`src/rtl/affine_sbox_seq_if.sv`:
```
// ---------------------------------------------------------------------------
// affine_sbox_seq_if
// Handshake bundle for the multi-cycle forward AES S-box.
//   in_valid  : upstream presents byte_in
//   in_ready  : S-box can accept a byte this cycle
//   byte_in   : byte to substitute, sampled on accept
//   out_valid : byte_out holds a finished S-box result
//   out_ready : downstream consumes byte_out this cycle
//   byte_out  : S-box result, 8'h00 whenever out_valid is low
// The S-box itself connects through the slave modport; the side that feeds
// bytes in and takes results out uses the master modport.
// ---------------------------------------------------------------------------
interface affine_sbox_seq_if;
  logic       in_valid;
  logic       in_ready;
  logic [7:0] byte_in;
  logic       out_valid;
  logic       out_ready;
  logic [7:0] byte_out;

  modport slave (
    input  in_valid,
    input  byte_in,
    input  out_ready,
    output in_ready,
    output out_valid,
    output byte_out
  );

  modport master (
    output in_valid,
    output byte_in,
    output out_ready,
    input  in_ready,
    input  out_valid,
    input  byte_out
  );
endinterface

```
`src/rtl/affine_sbox_seq.sv`:
```
// ---------------------------------------------------------------------------
// affine_sbox_seq
// Multi-cycle forward AES S-box. A byte accepted over the input handshake is
// inverted in GF(2^8) (x^254 via six square-and-multiply steps plus a final
// square), passed through the FIPS 197 forward affine transform and presented
// over the output handshake.
// Ports:
//   clk     : single clock, rising edge
//   reset_n : asynchronous active-low reset
//   bus     : affine_sbox_seq_if.slave (in_valid/in_ready/byte_in,
//             out_valid/out_ready/byte_out)
// Latency is 7 cycles from the accept edge to out_valid; with out_ready held
// high, consecutive accepts are 9 cycles apart.
// ---------------------------------------------------------------------------
module affine_sbox_seq (
  input  logic              clk,
  input  logic              reset_n,
  affine_sbox_seq_if.slave  bus
);

  typedef enum logic [1:0] {
    S_IDLE = 2'd0,
    S_MUL  = 2'd1,
    S_FIN  = 2'd2,
    S_OUT  = 2'd3
  } state_t;

  state_t     r_state;
  state_t     w_state_nxt;
  logic [7:0] r_x;
  logic [7:0] r_r;
  logic [2:0] r_cnt;
  logic [7:0] r_res;

  // GF(2^8) product modulo x^8+x^4+x^3+x+1 (shift-and-add, reduce each step)
  function automatic logic [7:0] gmul(input logic [7:0] a, input logic [7:0] b);
    logic [7:0] p;
    logic [7:0] aa;
    p  = 8'h00;
    aa = a;
    for (int i = 0; i < 8; i++) begin
      if (b[i]) p = p ^ aa;
      aa = aa[7] ? ({aa[6:0], 1'b0} ^ 8'h1B) : {aa[6:0], 1'b0};
    end
    return p;
  endfunction

  function automatic logic [7:0] gsq(input logic [7:0] a);
    return gmul(a, a);
  endfunction

  // Forward affine: b[i]^b[i+4]^b[i+5]^b[i+6]^b[i+7] (mod 8) is b XOR its
  // left rotations by 1..4, then the constant 0x63.
  function automatic logic [7:0] aff(input logic [7:0] b);
    logic [7:0] rl1;
    logic [7:0] rl2;
    logic [7:0] rl3;
    logic [7:0] rl4;
    rl1 = {b[6:0], b[7]};
    rl2 = {b[5:0], b[7:6]};
    rl3 = {b[4:0], b[7:5]};
    rl4 = {b[3:0], b[7:4]};
    return b ^ rl1 ^ rl2 ^ rl3 ^ rl4 ^ 8'h63;
  endfunction

  // Outputs depend on registered state only
  assign bus.in_ready  = (r_state == S_IDLE);
  assign bus.out_valid = (r_state == S_OUT);
  assign bus.byte_out  = (r_state == S_OUT) ? r_res : 8'h00;

  always_comb begin
    w_state_nxt = r_state;
    case (r_state)
      S_IDLE: if (bus.in_valid) w_state_nxt = S_MUL;
      S_MUL:  if (r_cnt == 3'd5) w_state_nxt = S_FIN;
      S_FIN:  w_state_nxt = S_OUT;
      S_OUT:  if (bus.out_ready) w_state_nxt = S_IDLE;
      default: w_state_nxt = S_IDLE;
    endcase
  end

  always_ff @(posedge clk or negedge reset_n) begin
    if (!reset_n) begin
      r_state <= S_IDLE;
    end else begin
      r_state <= w_state_nxt;
    end
  end

  // Datapath: r walks x^3, x^7, ... x^127 over six MUL cycles; FIN squares
  // once more to reach x^254 = x^-1 (and 0 stays 0 with no special case).
  always_ff @(posedge clk or negedge reset_n) begin
    if (!reset_n) begin
      r_x   <= 8'h00;
      r_r   <= 8'h00;
      r_cnt <= 3'd0;
      r_res <= 8'h00;
    end else begin
      case (r_state)
        S_IDLE: begin
          if (bus.in_valid) begin
            r_x   <= bus.byte_in;
            r_r   <= bus.byte_in;
            r_cnt <= 3'd0;
          end
        end
        S_MUL: begin
          r_r   <= gmul(gsq(r_r), r_x);
          r_cnt <= r_cnt + 3'd1;
        end
        S_FIN: begin
          r_res <= aff(gsq(r_r));
        end
        default: ;
      endcase
    end
  end

endmodule
```
`src/flat_wrapper.sv`:
```
// flat-port wrapper written by rule: the top's interface ports become plain ports
module affine_sbox_seq_flat 
  (clk, reset_n, bus_in_valid, bus_byte_in, bus_out_ready, bus_in_ready, bus_out_valid, bus_byte_out);
  affine_sbox_seq_if bus_i ();
  input  logic clk;
  input  logic reset_n;
  input wire logic [$bits(bus_i.in_valid)-1:0] bus_in_valid;
  input wire logic [$bits(bus_i.byte_in)-1:0] bus_byte_in;
  input wire logic [$bits(bus_i.out_ready)-1:0] bus_out_ready;
  output wire logic [$bits(bus_i.in_ready)-1:0] bus_in_ready;
  output wire logic [$bits(bus_i.out_valid)-1:0] bus_out_valid;
  output wire logic [$bits(bus_i.byte_out)-1:0] bus_byte_out;
  assign bus_i.in_valid = bus_in_valid;
  assign bus_i.byte_in = bus_byte_in;
  assign bus_i.out_ready = bus_out_ready;
  assign bus_in_ready = bus_i.in_ready;
  assign bus_out_valid = bus_i.out_valid;
  assign bus_byte_out = bus_i.byte_out;
  affine_sbox_seq u_core (.clk(clk), .reset_n(reset_n), .bus(bus_i));
endmodule
```
`config.mk`:
```
export PLATFORM = ihp-sg13g2
export DESIGN_NAME = affine_sbox_seq_flat
export DESIGN_NICKNAME = d
export VERILOG_FILES = /design/src/rtl/affine_sbox_seq_if.sv /design/src/rtl/affine_sbox_seq.sv /design/src/flat_wrapper.sv
export SDC_FILE = /design/constraint.sdc
export NUM_CORES = 1
export LEC_CHECK = 0
export ABC_AREA = 1
export BUFFER_PORTS_ARGS = -buffer_cell sg13g2_buf_4
export CORE_MARGIN = 22
export CORE_UTILIZATION = 65
export CTS_BUF_LIST = sg13g2_buf_8
export DETAILED_ROUTE_END_ITERATION = 6
export PLACE_DENSITY = 0.95
export SLEW_MARGIN = 20
export SYNTH_ARGS = -nofsm -noshare
export SYNTH_HDL_FRONTEND = slang
export SYNTH_SLANG_ARGS = --single-unit
```
`constraint.sdc`:
```
create_clock -name clk -period 2.7 [get_ports clk]
set_clock_uncertainty 0.15 [all_clocks]
set_input_delay 0.405 -clock clk [delete_from_list [all_inputs] [get_ports clk]]
set_output_delay 0.405 -clock clk [all_outputs]
set_load 0.02 [all_outputs]
```
==> results of run 1 <==
## critical path: stages (launching register included)
cell and delay [ps]:
dfrbpq_2 240, buf_1 120, inv_1 50, nor2_1 80, xnor2_1 110, xnor2_1 170, xnor2_1 210, xor2_1 170
nand2_1 110, nand2_2 90, inv_2 60, nand2_1 50, nand2_2 110, xnor2_1 160, nand2_2 80, nand2_1 70
nand2_1 70, xnor2_1 120, nor2_1 70, nand2b_1 80, nand2_1 60, nand2_1 30
## routing by layer
layer,up-vias,GRT usage [%]
Metal1,1843,-
Metal4,2,1.246
Metal5,-,0
Metal2,1735,25.28
Metal3,312,13.59
## cells in the final DEF, fill, tap and decap left out
| master | n |
|---|---|
| nand2_1 | 161 |
| xnor2_1 | 79 |
| inv_1 | 55 |
| buf_1 | 43 |
| nor2_1 | 40 |
| nand3_1 | 40 |
| nand2_2 | 36 |
| a21oi_1 | 25 |
| dfrbpq_1 | 25 |
| o21ai_1 | 23 |
| buf_4 | 21 |
| xor2_1 | 18 |
| nand2b_1 | 13 |
| buf_8 | 9 |
| nor2b_1 | 7 |
| inv_2 | 7 |
| buf_2 | 4 |
| dfrbpq_2 | 4 |
| nor2_2 | 2 |
| a22oi_1 | 2 |
| a21o_1 | 2 |
| nand4_1 | 1 |
## through the flow
stage,setup TNS (ps),hold slack [ps]
6_report,0,156.2
5_1_grt,-345.3,167.9
4_1_cts,0,145.6
3_5_place_dp,-25.31,139.0
3_3_place_gp,0,130.0
2_1_floorplan,0,113.9
## what timing repair did
| action | 4_1_cts | 5_1_grt |
|---|---|---|
| endpoints found under the setup margin | 4 | 8 |
| cloned | 0 | 0 |
| setup buffers | 0 | 14 |
| gates resized for setup | 2 | 17 |
| pin swaps | 0 | 12 |
## logic make-up (layout without fill, tap and decap cells)
logic type	Yosys count	after routing	share of synthesized area, %
flip-flops	29	29	22.46
XOR/XNOR	97	97	22.26
AND/OR/NAND/NOR	300	300	37.81
buffers and inverters	81	139	9.839
AO/OA/AOI/OAI	52	52	7.629
## worst min path at each step
stage	cells past startpoint	slack [ps]	endpoint
floorplan	1	110	u_core.r_cnt[2]
global placement	1	130	u_core.r_cnt[2]
detailed placement	2	140	u_core.r_res[5]
CTS	2	150	u_core.r_res[5]
global route	1	170	u_core.r_cnt[2]
finish	1	160	u_core.r_cnt[2]
## final cells by class
class	count	area (sq um)	area share [%]
clock buffers	9	212.3	3.049
clock inverters	3	16.33	0.2346
inverters	59	333.9	4.795
multi-input cells	449	4318	62.03
flip-flops and latches	29	1428	20.51
repair buffers	68	653.2	9.382
## state kept, by name, indices dropped and copies added, names as in the netlist
register / count
u_core.r_state: 2
u_core.r_cnt: 3
u_core.r_res: 8
u_core.r_x: 8
u_core.r_r: 8
==> flow_summary.json, run 1 <==
{
  "dieArea_sq_um": 20350,
  "synth_fp_nets": 571,
  "status": "complete, no violations",
  "cts_hold_buf": 0,
  "clkTransAtPathRegs_ps": 30,
  "portBuffers": 21,
  "routed.top_layer": "Metal5",
  "first_iter_violations": 399,
  "yosysTopAreaCell": "dfrbpq_1",
  "ys_ff_latch": 29,
  "grt_pass1_wl_mm": 21.86,
  "worstSetupPathType": "reg -> reg",
  "dp_slack_ps": -23.67,
  "gp_congestion": 0.5087,
  "die_h_um": 142.6,
  "rrSetupSlack_ps": 110,
  "dp_hpwl_mm": 11.13,
  "cap_viol_max_count": 0,
  "antenna_found_initial": 0,
  "clockBufferDepth": 2,
  "relSlewSlack_pct": 88.78,
  "setup_ws_ps": 111.2,
  "diodes": 0,
  "synth.avg_cell_area_sq_um": 11.31,
  "coreArea_sq_um": 9299,
  "cp-end-kind": "flop",
  "layout.nets": 628,
  "drc_errors": 0,
  "dr.pass1.iters": 4,
  "vias": 3892,
  "drive_gt1_share_pct": 13.45,
  "tap_cells": 0,
  "hold_path.class": "reg -> reg",
  "grt_pass1_vias": 3491,
  "cp_max_fo": 7,
  "rows": 25,
  "numCtsBuffers": 9,
  "track_usage_pct": 9.608,
  "fmax_ghz": 0.3863,
  "routed-wl-metal3_mm": 5.778,
  "viasPerCell": 6.308,
  "setup_viol": 0,
  "yosys.cell_count.top_type": "nand2_1",
  "wl_metal2_mm": 7.152,
  "fillers": 403,
  "slew_violations": 0,
  "wl_mm": 14.87,
  "start_util_pct": 68.02,
  "synthTopCellsByArea": "dfrbpq_1 (22%), nand2_1 (20%), xnor2_1 (18%)",
  "grt_max_degree": 9,
  "yosysWarnings": 1,
  "cts.sinks": 29,
  "grt-ovfl-total": 0,
  "cp-startpoint": "u_core.r_r[3]",
  "dpl_cell_area_sq_um": 6579,
  "endpoint": "u_core.r_r[5]",
  "synthDistinctLibCells": 21,
  "synth_area_sq_um": 6325,
  "cts_tree": "done",
  "fin_area_sq_um": 6962,
  "rr_endpoint": "u_core.r_r[5]",
  "routedWlPerCell_um": 24.10,
  "hold_viol_final": 0,
  "ioPinCount": 22,
  "worstHoldStart": "u_core.r_cnt[2]",
  "htreeDepth": 3,
  "cts_root_buf": "buf_8",
  "die_x_um": 142.6,
  "cp-start-kind": "flop",
  "final_util_pct": 74.87,
  "synthTopCellsByCount": "nand2_1 (171), xnor2_1 (79), inv_1 (54), nand3_1 (40), nor2_1 (40)",
  "dp_cells": 591,
  "stdcell_count": 617,
  "cp_data_required_time_ps": 2600,
  "crit_arrival_ps": 2490,
  "syn_inst": 559,
  "tightest_slew_ps": 281.3,
  "finalCriticalPeriod_ps": 2589,
  "r2r_start": "u_core.r_r[3]",
  "r2r_cells": 21,
  "syn_to_final_growth_pct": 10.07,
  "synth_top_area_share_pct": 22.46,
  "clk_latency_ps": 170,
  "synth_flop_cell": "dfrbpq_1",
  "drv_fanout": 0,
  "route.metal4.wl_mm": 1.923,
  "finalCritPeriodShare_pct": 95.88,
  "detail-route-antenna-nets": 0,
  "ys_seq_area_share_pct": 22.46
}
Power of run 1 is left out: the tool's default activity adds up to more than one toggle a clock period on the data nets, which glitch-free logic cannot reach.
==> run 2: changes to the inputs <==
CORE_UTILIZATION = 58   (was 65)
PLACE_DENSITY = 0.91   (was 0.95)
RECOVER_POWER = 25   (was not set)
clock period = 2.2 ns   (was 2.7 ns; I/O delays follow)
==> run 2 against run 1 <==
  * The run now ends with setup timing unresolved
  * Cell count grew 24%
  * Non-clock buffer count grew 147
  * Setup slack got worse by 660 ps
  * First-iteration DRC count rose by 62%
  * Largest cell class unchanged
  * Sequential share of layout area fell by 3.9 points
  * Highest routed layer unchanged
==> flow_summary.json, run 2 (same netlist as run 1, synthesis figures left out) <==
{
  "status": "finished with violations",
  "violations": "setup timing",
  "cts_hold_buf": 0,
  "cts.sinks": 29,
  "cp_data_required_time_ps": 2100,
  "vias": 5256,
  "diodes": 0,
  "grt_pass1_wl_mm": 32.03,
  "slew_violations": 0,
  "portBuffers": 21,
  "fin_area_sq_um": 8604,
  "cp_max_fo": 5,
  "finalCriticalPeriod_ps": 2747,
  "cap_viol_max_count": 0,
  "numCtsBuffers": 9,
  "htreeDepth": 3,
  "track_usage_pct": 13.18,
  "drc_errors": 0,
  "cp-end-kind": "flop",
  "first_iter_violations": 648,
  "rsz0062_at_grt": "true",
  "drv_fanout": 0,
  "tns_ps": -4070,
  "layout_common_cells": "buf_1 (155), nand2_1 (108), nand2_2 (89)",
  "syn_to_final_growth_pct": 36.03,
  "grt-ovfl-total": 0,
  "viasPerCell": 6.880,
  "grt_max_degree": 9,
  "dpl_cell_area_sq_um": 7190,
  "largestRegisters": "u_core.r_r x8, u_core.r_res x8, u_core.r_x x8",
  "detail-route-antenna-nets": 0,
  "setup_viol": 12,
  "setup_ws_ps": -547.0,
  "hold_viol_final": 0,
  "routedWlPerCell_um": 30.48,
  "start_util_pct": 59.50,
  "tightest_slew_ps": 276.1,
  "rows": 27,
  "dp_hpwl_mm": 12.06,
  "worstSetupPathType": "reg -> reg",
  "drive_gt1_share_pct": 24.48,
  "clkTransAtPathRegs_ps": 30,
  "relSlewSlack_pct": 88.99,
  "cp-start-kind": "flop",
  "antenna_found_initial": 0,
  "grt_pass1_vias": 4541,
  "gp_congestion": 0.5008,
  "cts_tree": "done",
  "coreArea_sq_um": 10630,
  "ioPinCount": 22,
  "wl_mm": 23.29,
  "dp_slack_ps": -240.4,
  "clk_latency_ps": 170,
  "final_common_cell": "buf_1",
  "dr.pass1.iters": 5,
  "hold_path.class": "reg -> reg",
  "layout.nets": 775,
  "crit_arrival_ps": 2650,
  "cts_root_buf": "buf_8",
  "finalCritPeriodShare_pct": 124.9,
  "die_h_um": 148.4,
  "clockBufferDepth": 2,
  "fmax_ghz": 0.3640,
  "dieArea_sq_um": 22030,
  "die_x_um": 148.4,
  "tap_cells": 0
}
[run 2: timing repair]
| action | 4_1_cts | 5_1_grt |
|---|---|---|
| setup endpoints to repair | 10 | 13 |
| resized for setup | 52 | 76 |
| pin swaps | 63 | 79 |
| setup buffers | 87 | 27 |
| cloned | 0 | 0 |
| hold endpoints to repair | 0 | 0 |
[run 2: worst paths after layout]
kind	from	end	slack [ps]	cells after the start
hold reg to reg	u_core.r_cnt[2]	u_core.r_cnt[2]	150	1
setup reg to reg	u_core.r_r[6]	u_core.r_r[3]	-550	20
min in group asynchronous	reset_n	u_core.r_r[7]	400	1
hold / removal	u_core.r_cnt[2]	u_core.r_cnt[2]	150	1
setup / recovery	u_core.r_r[6]	u_core.r_r[3]	-550	20
max in group asynchronous	reset_n	u_core.r_cnt[0]	900	3
[run 2: stage by stage]
stage / hold WS [ps] / utilization, % / std cells
after global placement: 129.7 / 67.64 / 673
after floorplan: 113.9 / - / 559
after CTS: 139.6 / 77.15 / 759
final: 149.9 / 80.94 / 764
after detailed placement: 133.4 / 67.64 / 673
after global routing: 160.8 / 80.94 / 764
[run 2: layer usage]
layer	global-route usage (%)	vias to the layer above	share of wire (%)	wire length, um
Metal1	-	2138	-	-
Metal2	34.20	2371	43	9973
Metal3	15.13	729	33	7704
Metal4	6.743	18	24	5540
Metal5	0	-	0.31	72
[run 2: cell type report]
class                      instances  area [sq um]
clock buffer                       9         212.3
clock inverter                     3         16.33
fill                             377          2027
inverter                          59         341.1
multi-input combinational        449          4560
sequential                        29          1433
timing repair buffer             215          2041
[run 2: worst max-delay path: stages, from the launching register on]
cell      delay (ps)
dfrbpq_2         250
buf_8            110
buf_16            60
nand2_2           60
xnor2_1          170
xnor2_1          210
xnor2_1          240
xnor2_1          140
buf_2            130
xnor2_1          130
nand2_2           80
buf_1             90
nand3_1          120
nand2b_2         160
nand2_2           50
nand3_1          160
nand2_1          100
nand2b_1          80
nand3_1           50
nand2_1           50
nand2_1           40
Power of run 2 is left out for the same reason.
==> run 3: changes to the inputs <==
BUFFER_PORTS_ARGS = -buffer_cell sg13g2_buf_2   (was -buffer_cell sg13g2_buf_4)
SKIP_LAST_GASP = 1   (was not set)
==> run 3 against run 2 <==
  * The run still ends with setup timing unresolved
  * Via count decreased by 6.7%
  * Sequential share of layout area increased by 1.2 points
  * Flip-flop and latch count unchanged
  * Cell count decreased by 3.8%
  * Register-to-register slack improved by 40 ps
  * Setup slack improved by 40 ps
  * Die area unchanged
  * Highest routed layer unchanged
  * Final area decreased by 6.7%
  * Critical path depth increased by 2
  * Non-clock buffer count decreased by 29
  * Utilization decreased by 5.4 points
  * First-iteration DRC count increased by 9.1%
==> flow_summary.json, run 3 (same netlist as run 1, synthesis figures left out) <==
{
  "slew_violations": 0,
  "setup_ws_ps": -506.8,
  "hold_viol_final": 0,
  "grt_pass1_wl_mm": 27.89,
  "fmax_ghz": 0.3694,
  "layout_common_cells": "buf_1 (143), nand2_1 (127), xnor2_1 (79)",
  "dr.pass1.iters": 5,
  "cts_root_buf": "buf_8",
  "clkTransAtPathRegs_ps": 30,
  "dp_hpwl_mm": 12.13,
  "relSlewSlack_pct": 88.26,
  "cp_data_required_time_ps": 2080,
  "tap_cells": 0,
  "final_common_cell": "buf_1",
  "final_util_pct": 75.51,
  "first_iter_violations": 707,
  "cts_hold_buf": 0,
  "dieArea_sq_um": 22030,
  "drive_gt1_share_pct": 20.27,
  "portBuffers": 21,
  "wl_metal2_mm": 9.101,
  "clockBufferDepth": 2,
  "track_usage_pct": 11.37,
  "grt_max_degree": 9,
  "numCtsBuffers": 9,
  "violations": "setup timing",
  "drv_fanout": 0,
  "gp_congestion": 0.5225,
  "grt-ovfl-total": 0,
  "cts.sinks": 29,
  "die_x_um": 148.4,
  "largestRegisters": "u_core.r_r x8, u_core.r_res x8, u_core.r_x x8",
  "drc_errors": 0,
  "clk_latency_ps": 170,
  "routed-wl-metal3_mm": 7.019,
  "grt_pass1_vias": 4163,
  "fillers": 405,
  "layout.nets": 746,
  "cp-start-kind": "flop",
  "syn_to_final_growth_pct": 26.91,
  "finalCritPeriodShare_pct": 123.0,
  "status": "finished with violations",
  "worstSetupPathType": "reg -> reg",
  "detail-route-antenna-nets": 0,
  "htreeDepth": 3,
  "tightest_slew_ps": 294.3,
  "finalCriticalPeriod_ps": 2707,
  "die_h_um": 148.4,
  "setup_viol": 12,
  "cts_tree": "done",
  "diodes": 0,
  "vias": 4902,
  "hold_path.class": "reg -> reg",
  "rows": 27,
  "antenna_found_initial": 0,
  "crit_arrival_ps": 2590,
  "rsz0062_at_grt": "true",
  "route.metal4.wl_mm": 4.476,
  "cap_viol_max_count": 0,
  "coreArea_sq_um": 10630,
  "routedWlPerCell_um": 28.21,
  "viasPerCell": 6.669,
  "cp-end-kind": "flop",
  "cp_max_fo": 7,
  "start_util_pct": 59.50,
  "wl_mm": 20.74,
  "ioPinCount": 22
}
==> run 3: changes by cell type in the layout (fill, tap and decap cells not counted), moves of 5 or more <==
cell     change
buf_1       -12
nand2_2     -19
buf_2       +13
buf_8        -5
nand2_1     +19
buf_4       -23
==> run 3: worst max-delay path: stages (launching register included) <==
cell and delay [ps]:
dfrbpq_2 270, xor2_1 230, nand2_2 110, nand2_2 90, xnor2_1 150, nand2_2 80, xnor2_1 140, buf_1 120
nand2_2 50, nand2_2 110, buf_1 110, buf_1 70, nand2b_1 40, nand3_1 150, xnor2_1 160, nand2_2 60
nand2_2 50, nand2_2 40, nand2_2 50, nand2b_1 40, nand3_1 120, nand2_1 70, nand2_1 100
==> run 3: metal layers <==
metal | up-vias | track usage [%] | part of all wire [%]
Metal3 | 571 | 13.90 | 34
Metal4 | 31 | 4.792 | 22
Metal2 | 2216 | 29.39 | 44
Metal5 | - | 0 | 0.66
Metal1 | 2084 | - | -
==> run 3: repair_timing <==
action | in CTS | in global routing
gates resized for setup | 46 | 46
pin swaps | 41 | 52
hold endpoints to repair | 0 | 0
setup buffers | 46 | 20
gates cloned | 0 | 0
setup endpoints to repair | 10 | 13
==> run 3: worst paths after layout <==
path	from	to	slack, ps	depth (start not counted)
max	u_core.r_r[7]	u_core.r_r[3]	-510	22
min	u_core.r_cnt[2]	u_core.r_cnt[2]	150	1
max reg2reg	u_core.r_r[7]	u_core.r_r[3]	-510	22
min reg2reg	u_core.r_cnt[2]	u_core.r_cnt[2]	150	1
max in group asynchronous	reset_n	u_core.r_state[1]	1010	3
min in group asynchronous	reset_n	u_core.r_res[4]	270	1
==> run 3: final cells by class <==
| cell class | count | area, sq um | share of cell area, % |
|---|---|---|---|
| Clock inverter | 3 | 16.33 | 0.2034 |
| Clock buffer | 9 | 212.3 | 2.645 |
| Timing Repair Buffer | 186 | 1530 | 19.06 |
| Inverter | 59 | 355.6 | 4.430 |
| Multi-Input combinational cell | 449 | 4480 | 55.81 |
| Sequential cell | 29 | 1433 | 17.86 |
==> run 3: per-stage QoR <==
| stage | hold slack [ps] | setup WS (ps) | cells | setup TNS (ps) | instance area [sq um] |
|---|---|---|---|---|---|
| final | 148.2 | -506.8 | 735 | -3931 | 8027 |
| after global routing | 165.2 | -658.4 | 735 | -5184 | 8027 |
| after CTS | 146.0 | -178.7 | 727 | -1237 | 7773 |
| after detailed placement | 135.4 | -383.4 | 670 | -2343 | 7056 |
| after global placement | 125.0 | -148.9 | 670 | -823.9 | 7056 |
| after floorplan | 113.9 | 39.94 | 559 | 0 | 6325 |
Power of run 3 is left out for the same reason.
